<file path="src/rtl/reg_scoreboard.sv">
// reg_scoreboard
// Tracks the destination registers of in-flight long-latency operations
// (integer divide, FP div/sqrt). Their results reach WB many cycles after EX,
// so normal forwarding cannot cover them. The block keeps one busy bit per
// integer and FP register. It raises stall_id on RAW/WAW hits against those
// registers, and also when another long op would exceed MAX_PENDING.
//
// Ports
//   clk, reset_n                       clock, synchronous active-low reset
//   issue_valid/issue_rd/issue_fp      long op accepted by its unit this cycle
//   wb_valid/wb_rd/wb_fp               long op result written back this cycle
//   id_rs1..3, id_use_rs, id_fp_rs     ID-stage sources, enables, file selects
//   id_rd, id_rd_valid, id_rd_fp       ID-stage destination
//   id_is_long                         ID instruction is itself a long op
//   stall_id                           hold IF/ID, bubble into EX (combinational)
//   int_busy, fp_busy                  registered busy vectors
//   pending_count, sb_full             outstanding op count, count == MAX_PENDING
//   err_spurious_wb, err_double_issue  sticky error flags
module reg_scoreboard #(
    parameter int MAX_PENDING = 4,
    parameter int CNT_W       = 3
) (
    input  logic             clk,
    input  logic             reset_n,
    input  logic             issue_valid,
    input  logic [4:0]       issue_rd,
    input  logic             issue_fp,
    input  logic             wb_valid,
    input  logic [4:0]       wb_rd,
    input  logic             wb_fp,
    input  logic [4:0]       id_rs1,
    input  logic [4:0]       id_rs2,
    input  logic [4:0]       id_rs3,
    input  logic [2:0]       id_use_rs,
    input  logic [2:0]       id_fp_rs,
    input  logic [4:0]       id_rd,
    input  logic             id_rd_valid,
    input  logic             id_rd_fp,
    input  logic             id_is_long,
    output logic             stall_id,
    output logic [31:0]      int_busy,
    output logic [31:0]      fp_busy,
    output logic [CNT_W-1:0] pending_count,
    output logic             sb_full,
    output logic             err_spurious_wb,
    output logic             err_double_issue
);

    localparam logic [CNT_W:0] MAX_EXT = (CNT_W+1)'(MAX_PENDING);

    logic [31:0]      int_q, int_d;
    logic [31:0]      fp_q, fp_d;
    logic [CNT_W-1:0] cnt_q, cnt_d;
    logic             full_q, full_d;
    logic             err_sw_q, err_sw_d;
    logic             err_di_q, err_di_d;

    // x0 never becomes busy, so integer rd=0 traffic is dropped up front.
    logic iss_ok, wb_ok;
    logic iss_busy, wb_busy;
    logic wb_free, same_reg, cnt_at_max, iss_accept;
    logic [31:0] iss_any_int, iss_any_fp, wb_any_int, wb_any_fp;
    logic [31:0] iss_set_int, iss_set_fp, wb_clr_int, wb_clr_fp;
    logic [31:0] eff_int, eff_fp;
    logic [CNT_W:0] cnt_ext, proj;
    logic src_hit, waw_hit, cap_hit;

    function automatic logic hit(input logic fp, input logic [4:0] r,
                                 input logic [31:0] ei, input logic [31:0] ef);
        return fp ? ef[r] : ((r != 5'd0) && ei[r]);
    endfunction

    always_comb begin
        iss_ok     = issue_valid && (issue_fp || (issue_rd != 5'd0));
        wb_ok      = wb_valid && (wb_fp || (wb_rd != 5'd0));
        iss_busy   = issue_fp ? fp_q[issue_rd] : int_q[issue_rd];
        wb_busy    = wb_fp ? fp_q[wb_rd] : int_q[wb_rd];
        wb_free    = wb_ok && wb_busy;
        same_reg   = iss_ok && wb_ok && (issue_rd == wb_rd) && (issue_fp == wb_fp);
        cnt_at_max = ({1'b0, cnt_q} == MAX_EXT);

        // Re-issue to a busy register is only legal when that register
        // retires in the same cycle; a full scoreboard only accepts an issue
        // when a writeback frees a slot.
        iss_accept = iss_ok && (iss_busy ? (same_reg && wb_free)
                                         : (!cnt_at_max || wb_free));

        iss_any_int = (iss_ok && !issue_fp) ? (32'd1 << issue_rd) : 32'd0;
        iss_any_fp  = (iss_ok &&  issue_fp) ? (32'd1 << issue_rd) : 32'd0;
        wb_any_int  = (wb_ok  && !wb_fp)    ? (32'd1 << wb_rd)    : 32'd0;
        wb_any_fp   = (wb_ok  &&  wb_fp)    ? (32'd1 << wb_rd)    : 32'd0;

        iss_set_int = iss_accept ? iss_any_int : 32'd0;
        iss_set_fp  = iss_accept ? iss_any_fp  : 32'd0;
        wb_clr_int  = wb_free    ? wb_any_int  : 32'd0;
        wb_clr_fp   = wb_free    ? wb_any_fp   : 32'd0;

        int_d    = (int_q & ~wb_clr_int) | iss_set_int;
        fp_d     = (fp_q  & ~wb_clr_fp)  | iss_set_fp;
        cnt_ext  = {1'b0, cnt_q} + {{CNT_W{1'b0}}, iss_accept} - {{CNT_W{1'b0}}, wb_free};
        cnt_d    = cnt_ext[CNT_W-1:0];
        full_d   = (cnt_ext == MAX_EXT);
        err_sw_d = err_sw_q || (wb_ok && !wb_busy);
        err_di_d = err_di_q || (iss_ok && !iss_accept);

        // Writeback is bypassed by the regfile/forwarding, so it frees its
        // register now. The issuing op is still in EX and its result is not
        // yet available, so it counts as busy. Issue wins when both name the
        // same register.
        eff_int = (int_q & ~wb_any_int) | iss_any_int;
        eff_fp  = (fp_q  & ~wb_any_fp)  | iss_any_fp;

        src_hit = (id_use_rs[0] && hit(id_fp_rs[0], id_rs1, eff_int, eff_fp)) ||
                  (id_use_rs[1] && hit(id_fp_rs[1], id_rs2, eff_int, eff_fp)) ||
                  (id_use_rs[2] && hit(id_fp_rs[2], id_rs3, eff_int, eff_fp));
        waw_hit = id_rd_valid && hit(id_rd_fp, id_rd, eff_int, eff_fp);
        proj    = {1'b0, cnt_q} + {{CNT_W{1'b0}}, iss_ok} - {{CNT_W{1'b0}}, wb_free};
        cap_hit = id_is_long && (proj >= MAX_EXT);

        stall_id = src_hit || waw_hit || cap_hit;
    end

    always_ff @(posedge clk) begin
        if (!reset_n) begin
            int_q    <= '0;
            fp_q     <= '0;
            cnt_q    <= '0;
            full_q   <= 1'b0;
            err_sw_q <= 1'b0;
            err_di_q <= 1'b0;
        end else begin
            int_q    <= int_d;
            fp_q     <= fp_d;
            cnt_q    <= cnt_d;
            full_q   <= full_d;
            err_sw_q <= err_sw_d;
            err_di_q <= err_di_d;
        end
    end

    assign int_busy         = int_q;
    assign fp_busy          = fp_q;
    assign pending_count    = cnt_q;
    assign sb_full          = full_q;
    assign err_spurious_wb  = err_sw_q;
    assign err_double_issue = err_di_q;

endmodule

</file>
<file path="config.mk">
export PLATFORM = asap7
export DESIGN_NAME = reg_scoreboard
export DESIGN_NICKNAME = d
export VERILOG_FILES = /design/src/rtl/reg_scoreboard.sv
export SDC_FILE = /design/constraint.sdc
export NUM_CORES = 1
export LEC_CHECK = 0
export ABC_CLOCK_PERIOD_IN_PS = 1462
export CORE_MARGIN = 2.5
export CORE_UTILIZATION = 45
export CORNER = TC
export CTS_BUF_LIST = BUFx8_ASAP7_75t_R BUFx16f_ASAP7_75t_R
export DETAILED_ROUTE_END_ITERATION = 16
export DONT_BUFFER_PORTS = 1
export PLACE_DENSITY = 0.74
export SETUP_SLACK_MARGIN = 30.0
export SYNTH_ARGS = -nofsm -noshare
export SYNTH_HDL_FRONTEND = slang
export SYNTH_SLANG_ARGS = --single-unit
export TNS_END_PERCENT = 1
</file>
<file path="constraint.sdc">
# times in ps, capacitances in fF
create_clock -name clk -period 1462 [get_ports clk]
set_input_delay 146.2 -clock clk [delete_from_list [all_inputs] [get_ports clk]]
set_output_delay 146.2 -clock clk [all_outputs]
set_load 0.5 [all_outputs]
</file>
==> results.yml, run 1 <==
final_layout:
  finalNetCount: 1100
  final_cell_mix: "INVx1, OA211x2, NAND2x1"
  seq_area_sq_um: 20.1
  drive_gt1_share_pct: 27.9
  fin_area_sq_um: 122
  fillers: 1412
  multiInputGateArea_sq_um: 89.2
  area_growth_pct: -0.167
  n_antenna_cell: 0
  layout_commonest_cell: "INVx1"
clock_tree:
  cts_tree: "done"
  cts_max_path_buffers: 2
  insertion_delay_ps: 57
  holdBufCountCts: 0
  clk_pin_slew_worst_paths_ps: 17
  h-tree-depth: 3
  cts_resized: 0
  cts-root-buf: "BUFx8"
  clock-sinks: 69
  cts_buffers: 9
  cts_setup_buffers: 0
pwr:
  ir_drop_mv: 1.01
  seqPwrFrac_pct: 35.6
  power_switching_mw: 0.0537
  power.internal_mw: 0.117
  total_power_mw: 0.171
  power_frac_clock_pct: 35.6
  switching_share_pct: 31.4
  p_leak_nw: 103
  p_comb_share_pct: 28.8
  power.density_nw_per_um2: 1400
logic_synthesis:
  yosysWarnings: 1
  synthCells: 1125
  ys_ff_latch: 69
  ys_seq_area_share_pct: 16.4
  synth_nets: 1171
  synth_area_sq_um: 122
  syn_area_per_cell_sq_um: 0.109
  ys_types: 43
place:
  post_dp_cell_area_sq_um: 119
  io_buffers: 0
  routabilityCongestion: 0.655
  dp.final_hpwl_mm: 3.56
critical_path:
  max_stage_delay_ps: 83
  cp_max_fo: 62
  arrival_ps: 594
  worstSetupStartpointType: "input port"
  endpoint_kind: "primary output"
  critical_path_class: "input port to primary output"
  crit_chain: "NAND2x1, OR2x2, OA22x2, AOI221x1, AO221x1, OA211x2, OR3x1, OA211x2, AO221x1, OR4x1"
  required_ps: 1316
  critPathSlowestCell: "NAND2x1"
sta:
  fin_crit_ps: 741
  skew_ps: 4.12
  slew_headroom_pct: 53.2
  min_period_over_period_pct: 50.7
  whs_ps: 55.8
  drv_slew: 0
  rsz0062_at_grt: "false"
  max_freq_ghz: 1.35
  tns_ps: 0
  tightest_slew_ps: 150
  hold_viol_final: 0
  finalSetupViolCount: 0
grt:
  grt_pass1_wl_mm: 6.35
  grt-ovfl-total: 0
  grt_pass1_vias: 9722
  grt_max_degree: 75
  globalRouteTotalUtil_pct: 11.2
die:
  die_w_um: 21.5
  dieArea_sq_um: 462
  die_y_um: 21.5
  start_util_pct: 46.1
  num_rows: 60
  core_sq_um: 266
  io_pins: 116
status:
  outcome: "completed"
detailed_routing:
  drc: 0
  drt_wl_total_mm: 4.59
  via_count: 12000
  drtAntennaViolNets: 0
  wire_per_inst_um: 3.89
  vias_per_cell: 10.2
  first_pass_iters: 4
  drtIter0Drc: 550
flow_run:
  maxCapViolations: 0
min_path:
  hold_path_class: "flip-flop to flip-flop"
## cell families (layout without fill, tap and decap cells)
logic type | count (synthesis) | after routing | share of synthesized area, %
adder cells (fa/ha/maj) | 1 | 1 | 0.167
flip-flops | 69 | 69 | 16.4
other | 1 | 1 | 0.0357
AND/OR/NAND/NOR | 366 | 366 | 27.4
buffers and inverters | 230 | 164 | 10.7
AO/OA/AOI/OAI | 450 | 450 | 44.3
XOR/XNOR | 8 | 8 | 1.05
## metal layers
layer	vias to the layer above	share of wire, %	routed length [um]	GRT usage (%)
M1	4018	-	-	-
M2	6119	27	1250	22.8
M3	1609	46	2110	22.2
M4	237	19	865	5.11
M5	12	7.6	348	4.89
M6	0	0.13	6	0
M7	-	0	0	0
## flip-flops by register name, indices dropped and copies added, names as in the netlist
| signal | cells |
|---|---|
| err_double_issue | 1 |
| fp_busy | 32 |
| int_busy | 31 |
| sb_full | 1 |
| pending_count | 3 |
| err_spurious_wb | 1 |
## through the flow
stage / util, % / setup slack (ps) / std cells
final: 46.0 / 721 / 1179
after global placement: 44.9 / 765 / 1163
after CTS: 46.0 / 773 / 1179
after floorplan: - / 800 / 1125
after global routing: 46.0 / 732 / 1179
after detailed placement: 44.9 / 754 / 1163
## Yosys cell counts (all sizes together)
cell type  instances  share of area, %
AOI22              4              0.48
OA22              18               2.1
OR2               13              0.93
XNOR2              8               1.0
OA221              1              0.19
AOI211             4              0.57
AO33               1              0.12
OR3               49               3.5
TIELO              1             0.036
AOI21             36               3.4
OA211            130                12
OAI22              1              0.12
OAI21             14               1.3
FA                 1              0.17
AOI221             9               1.5
INV              148               5.3
NOR3               2              0.26
DFFHQN            69                16
AND3              49               3.5
AND2              50               3.6
OR4               11              0.92
OR5                7              0.67
AO31               2              0.38
NOR2              46               3.3
AO222              2              0.29
OA222              3              0.43
NAND2            106               7.6
AO21              83               5.9
OA31               3              0.54
AND5               6              0.57
AO211              3              0.57
AND4              20               1.7
AO32              17               1.6
BUF               82               5.4
NAND3              7              0.92
OA21              43               3.6
AO22              31               3.3
AO221             45               5.4
## power groups by stage
stage               Sequential, mW  Combinational (mW)  Clock [mW]
floorplan                   0.0623              0.0515           0
global placement            0.0627              0.0475           0
detailed placement          0.0627              0.0478           0
CTS                         0.0608              0.0480      0.0602
global route                0.0609              0.0501      0.0619
finish                      0.0608              0.0492      0.0608
## critical path, delay by kind of cell
family          cells  cell delay (ps)
simple gates        4              204
compound gates      6              208
## area by class of cell
| cell class | instances | share of cell area [%] |
|---|---|---|
| Inverter | 148 | 5.29 |
| Tap cell | 120 | 2.86 |
| Multi-Input combinational cell | 825 | 73.0 |
| Sequential cell | 69 | 16.5 |
| Clock buffer | 12 | 2.07 |
| Clock inverter | 4 | 0.286 |
| Tie cell | 1 | 0.0358 |
## final timing paths
| kind | endpoint | start | slack (ps) | cells past startpoint |
|---|---|---|---|---|
| setup / recovery | stall_id | issue_rd[1] | 721 | 10 |
| hold / removal | err_spurious_wb$_SDFF_PN0_ | err_spurious_wb$_SDFF_PN0_ | 56 | 1 |
| setup reg to reg | sb_full$_SDFF_PN0_ | fp_busy[15]$_SDFF_PN0_ | 893 | 14 |
| hold reg to reg | err_spurious_wb$_SDFF_PN0_ | err_spurious_wb$_SDFF_PN0_ | 56 | 1 |
(Power assumes the default switching activity.)
==> inputs of run 2 (changes only) <==
- ABC_AREA: default -> 1
- ABC_CLOCK_PERIOD_IN_PS: 1462 -> 655
- PLACE_DENSITY: 0.74 -> 0.76
- clock period: 1462 -> 655 ps (I/O delays scaled with it)
==> run 2 against run 1 <==
- clock-buffer cell count down 2
- core utilization increased by 0.29 points
- design area is 19% higher
==> results.yml, run 2 <==
status:
  outcome: "completed"
logic_synthesis:
  yosys.area_share.simple_pct: 28.5
  yosysWarnings: 1
  synth.top_cells.by_area: "OAI21x1, DFFHQNx1, AOI21x1, NOR2x1, NAND2x1"
  synth_common_cells: "OAI21x1, INVx1, AOI21x1, NOR2x1, NAND2x1"
  synth_fa_ha_area_share_pct: 0.141
  synth-compound-area-share_pct: 47.1
  ys_seq_area_share_pct: 13.9
  ys_ff_latch: 69
  syn_area_per_cell_sq_um: 0.108
  synth_area_sq_um: 145
  synth_most_common_cell: "OAI21x1"
  synth_comb_area_leader: "compound AO/OA/AOI/OAI gates"
  synthDominantCellAreaShare_pct: 15.1
  synth_top_area_cell: "OAI21x1"
  synth_ff_type: "DFFHQNx1"
  async_flop_share_pct: 0
  synthCells: 1338
  ys_types: 40
  synth_nets: 1384
  synth-xor-area-share_pct: 0.222
sta:
  skew_ps: 3.85
  rsz0062_at_grt: "false"
  tightest_slew_ps: 232
  slew_headroom_pct: 27.6
  tns_ps: 0
  fin_crit_ps: 565
  max_freq_ghz: 1.77
  drv_slew: 0
  hold_viol_final: 0
  finalSetupViolCount: 0
  min_period_over_period_pct: 86.3
critical_path:
  crit_chain: "INVx1, NAND3x1, NAND2x1, NOR2x1, AOI21x1, AOI21x1, NOR2x1, OR3x1, NOR2x1, NOR2x1, OAI21x1, AOI21x1, NOR2x1, NAND2x1"
  critical_path_class: "input port to primary output"
  cp_num_buf_inv: 1
  crit_top_cell: "NOR2x1"
  max_stage_delay_ps: 80
  endpoint_kind: "primary output"
  worstSetupStartpointType: "input port"
  ff2ff_path_depth: 16
  arrival_ps: 500
  worstSetupPathDepth: 14
  critPathSlowestCell: "NOR2x1"
  path_delay_family: "simple AND/OR/NAND/NOR gates"
  required_ps: 590
  cp_max_fo: 21
  r2r_slack_ps: 176
clock_tree:
  cts-root-buf: "BUFx8"
  clock-sinks: 69
  cts_setup_buffers: 0
  holdBufCountCts: 0
  insertion_delay_ps: 56
  cts_resized: 0
  clk_pin_slew_worst_paths_ps: 16
  cts_tree: "done"
  h-tree-depth: 3
  cts_buffers: 9
  cts_max_path_buffers: 2
die:
  core_sq_um: 314
  dieArea_sq_um: 526
  start_util_pct: 46.1
  num_rows: 65
  io_pins: 116
  die_y_um: 22.9
  die_w_um: 22.9
detailed_routing:
  wire_per_inst_um: 3.66
  drtIter0Drc: 274
  vias_per_cell: 9.37
  drt_wl_total_mm: 5.16
  via_count: 13200
  drtAntennaViolNets: 0
  wl_m4_mm: 1.06
  first_pass_iters: 4
  dr_wl_m3_mm: 2.39
  drc: 0
  drt-m2-wl_mm: 1.37
final_layout:
  n_antenna_cell: 0
  final_cell_mix: "OAI21x1, INVx1, AOI21x1"
  drive_gt1_share_pct: 11.2
  final_util_pct: 46.3
  largest_reg_flops: 32
  finalNetCount: 1323
  layout_commonest_cell: "OAI21x1"
  area_growth_pct: 0.292
grt:
  globalRouteTotalUtil_pct: 11.2
  grt_pass1_vias: 11100
  grt_pass1_wl_mm: 7.19
  grt_max_degree: 40
  grt-ovfl-total: 0
min_path:
  min_path_cells: 1
  hold_path_class: "input port to flip-flop"
flow_run:
  maxCapViolations: 0
pwr:
  power.density_nw_per_um2: 2530
  ir_drop_mv: 1.48
  p_leak_nw: 119
place:
  io_buffers: 0
  routabilityCongestion: 0.653
  dp.final_hpwl_mm: 4.22
## run 2: changes by cell type in the layout (fill, tap and decap cells not counted), sizes merged, moves of 39 or more
cell / before / now
AO221: 45 / 0
NOR2: 46 / 151
AOI21: 36 / 169
OR3: 49 / 10
OA211: 130 / 30
OAI21: 14 / 187
AOI22: 4 / 43
## run 2: path summary, 6_finish.rpt
| check | start | to |
|---|---|---|
| max reg2reg | fp_busy[10]$_SDFF_PN0_ | sb_full$_SDFF_PN0_ |
| min reg2reg | err_spurious_wb$_SDFF_PN0_ | err_spurious_wb$_SDFF_PN0_ |
| min | reset_n | int_busy[25]$_SDFF_PN0_ |
| max | wb_rd[4] | stall_id |
## run 2: metal layers
| metal | GRT usage, % | part of all wire [%] | vias up |
|---|---|---|---|
| M7 | 0 | 0 | - |
| M6 | 0 | 0.21 | 0 |
| M5 | 3.99 | 6.2 | 8 |
| M4 | 6.14 | 21 | 232 |
| M3 | 22.3 | 46 | 1608 |
| M2 | 22.3 | 26 | 6920 |
| M1 | - | - | 4455 |
## run 2: report_power, final
group	switching [mW]	internal [mW]	total (mW)
Combinational	0.0896	0.0363	0.126
Clock	0.0517	0.0544	0.106
Sequential	0.00408	0.131	0.135
Total	0.145	0.222	0.367
## run 2: area by class of cell
cell class                 instances  area [sq um]
fill                            1596           169
sequential                        69          20.1
timing repair buffer              16          1.40
clock buffer                      10          1.75
multi-input combinational       1003           110
clock inverter                     5         0.335
inverter                         177          7.84
tie                                1        0.0437
tap                              130          3.79
## run 2: cells by family (layout without fill, tap and decap cells)
| kind of cell | after synthesis | count (layout) |
|---|---|---|
| buf+inv | 265 | 208 |
| xor+xnor | 2 | 2 |
| compound gates | 567 | 567 |
| other cells | 1 | 1 |
| simple gates | 433 | 433 |
| fa+ha+maj | 1 | 1 |
| flops | 69 | 69 |
## run 2: through the flow
stage                     hold WS, ps  power, mW  cell area, sq um  instances  setup WS (ps)
after global routing             22.0      0.373               145       1411           80.7
after detailed placement         54.3      0.263               143       1396            111
after floorplan                  51.9      0.264               145       1338            136
after CTS                        17.3      0.363               145       1411            108
final                            26.0      0.367               145       1411           89.6
after global placement           53.8      0.262               143       1396            119
==> inputs of run 3 (changes only) <==
- ABC_CLOCK_PERIOD_IN_PS: 655 -> 730
- PLACE_DENSITY: 0.76 -> 0.74
- clock period: 655 -> 730 ps (I/O delays scaled with it)
==> run 3 against run 2 <==
- global-route usage rose by 0.050 points
- total power fell by 3.1%
- wire length rose by 0.72%
- sequential cell count did not move
- core utilization rose by 0.32 points
- first-iteration DRC count rose by 19%
- cell count barely moved
- critical path depth rose by 2
- die area did not move
- clock skew barely moved
- critical endpoint unchanged
==> results.yml, run 3 (same netlist as run 2, synthesis figures left out) <==
place:
  post-place-ws_ps: 160
  placed_cells: 1396
  dp.final_hpwl_mm: 4.22
  io_buffers: 0
  routabilityCongestion: 0.624
die:
  num_rows: 65
  die_w_um: 22.9
  die_y_um: 22.9
  start_util_pct: 46.1
  core_sq_um: 314
  dieArea_sq_um: 526
  io_pins: 116
pwr:
  seqPwrFrac_pct: 34.0
  p_comb_share_pct: 31.8
  power_frac_clock_pct: 34.2
  ir_drop_mv: 0.993
  p_leak_nw: 120
  switching_share_pct: 37.5
  power.density_nw_per_um2: 2430
  power_switching_mw: 0.133
  total_power_mw: 0.356
  power.internal_mw: 0.222
grt:
  grt_max_degree: 40
  grt_pass1_vias: 10800
  grt-ovfl-total: 0
  grt_pass1_wl_mm: 7.22
  use_m3_pct: 21.0
  use_m2_pct: 25.5
  globalRouteTotalUtil_pct: 11.3
  grtUsagem4_pct: 6.43
  busiest_layer: "M2"
sta:
  fin_crit_ps: 588
  fin_ws_ps: 142
  slew_headroom_pct: 19.7
  drv_slew: 0
  tns_ps: 0
  whs_ps: 24.6
  tightest_slew_ps: 257
  hold_viol_final: 0
  finalSetupViolCount: 0
  max_freq_ghz: 1.70
  rsz0062_at_grt: "false"
  skew_ps: 3.82
  min_period_over_period_pct: 80.6
clock_tree:
  cts-root-buf: "BUFx8"
  holdBufCountCts: 0
  clk_pin_slew_worst_paths_ps: 17
  cts_buffers: 9
  clock-sinks: 69
  cts_resized: 0
  h-tree-depth: 3
  cts_setup_buffers: 0
  cts_tree: "done"
  insertion_delay_ps: 56
  cts_max_path_buffers: 2
final_layout:
  layout_commonest_cell: "OAI21x1"
  drive_gt1_share_pct: 11.3
  layoutNonFillerInstCount: 1412
  area_growth_pct: 0.987
  largest_reg_flops: 32
  fillers: 1580
  multiInputGateArea_sq_um: 110
  finalNetCount: 1323
  final_cell_mix: "OAI21x1, INVx1, AOI21x1"
  n_antenna_cell: 0
  seq_area_sq_um: 20.1
critical_path:
  r2r_slack_ps: 245
  critical_path_class: "input port to primary output"
  worstSetupEndpoint: "stall_id"
  crit_start: "issue_rd[0]"
  endpoint_kind: "primary output"
  r2r_end: "sb_full$_SDFF_PN0_"
  ff2ff_path_depth: 16
  reg2reg_from: "fp_busy[10]$_SDFF_PN0_"
  arrival_ps: 515
  required_ps: 657
  cp_max_fo: 21
  worstSetupStartpointType: "input port"
status:
  outcome: "completed"
flow_run:
  maxCapViolations: 0
detailed_routing:
  drc: 0
  drtIter0Drc: 327
  vias_per_cell: 9.35
  drtAntennaViolNets: 0
  first_pass_iters: 4
  drt_wl_total_mm: 5.20
  via_count: 13200
  wire_per_inst_um: 3.68
min_path:
  min_path_cells: 1
  hold_path_class: "input port to flip-flop"
[run 3: final cells by class]
class,instances,area share (%)
Inverter,177,5.37
Tap cell,130,2.59
Timing Repair Buffer,16,0.958
Multi-Input combinational cell,1003,75.2
Clock inverter,4,0.379
Clock buffer,12,1.74
Sequential cell,69,13.8
Tie cell,1,0.0299
[run 3: critical path: stages]
cell and delay [ps]:
NOR2x2 57, NAND3x2 29, OAI21x1 53, NOR2x2 72, NAND2x1 49, NAND2x1 15
INVx1 23, NAND2x1 15, NAND2x1 17, AOI21x1 12, NAND2x1 16, OAI21x1 12
NOR2x1 14, NOR2x1 14, NOR2x1 16, NAND2x1 12
[run 3: power groups by stage]
stage / registers [mW] / logic, mW / clock network (mW)
after global placement: 0.125 / 0.110 / 0
after detailed placement: 0.125 / 0.111 / 0
after CTS: 0.121 / 0.111 / 0.120
after global routing: 0.121 / 0.116 / 0.124
final: 0.121 / 0.113 / 0.122
after floorplan: 0.124 / 0.113 / 0
[run 3: stage by stage]
step	util, %	cell area (sq um)
after floorplan	-	145
after global placement	45.6	143
after detailed placement	45.6	143
after CTS	46.6	146
after global routing	46.6	146
final	46.6	146
[run 3: how the worst min path moves through the flow]
stage                                from  slack, ps                          to
3_5_place_dp   err_spurious_wb$_SDFF_PN0_         54  err_spurious_wb$_SDFF_PN0_
5_1_grt                           reset_n         23      int_busy[7]$_SDFF_PN0_
2_1_floorplan  err_spurious_wb$_SDFF_PN0_         52  err_spurious_wb$_SDFF_PN0_
4_1_cts                           reset_n         26      int_busy[7]$_SDFF_PN0_
6_report                          reset_n         25      int_busy[7]$_SDFF_PN0_
3_3_place_gp   err_spurious_wb$_SDFF_PN0_         54  err_spurious_wb$_SDFF_PN0_
[run 3: routing by layer]
metal / vias up / part of all wire [%] / routed length [um]
M7: - / 0 / 0
M6: 0 / 0.077 / 4
M5: 2 / 2.9 / 151
M4: 151 / 23 / 1180
M3: 1612 / 44 / 2290
M2: 6982 / 30 / 1560
M1: 4456 / - / -
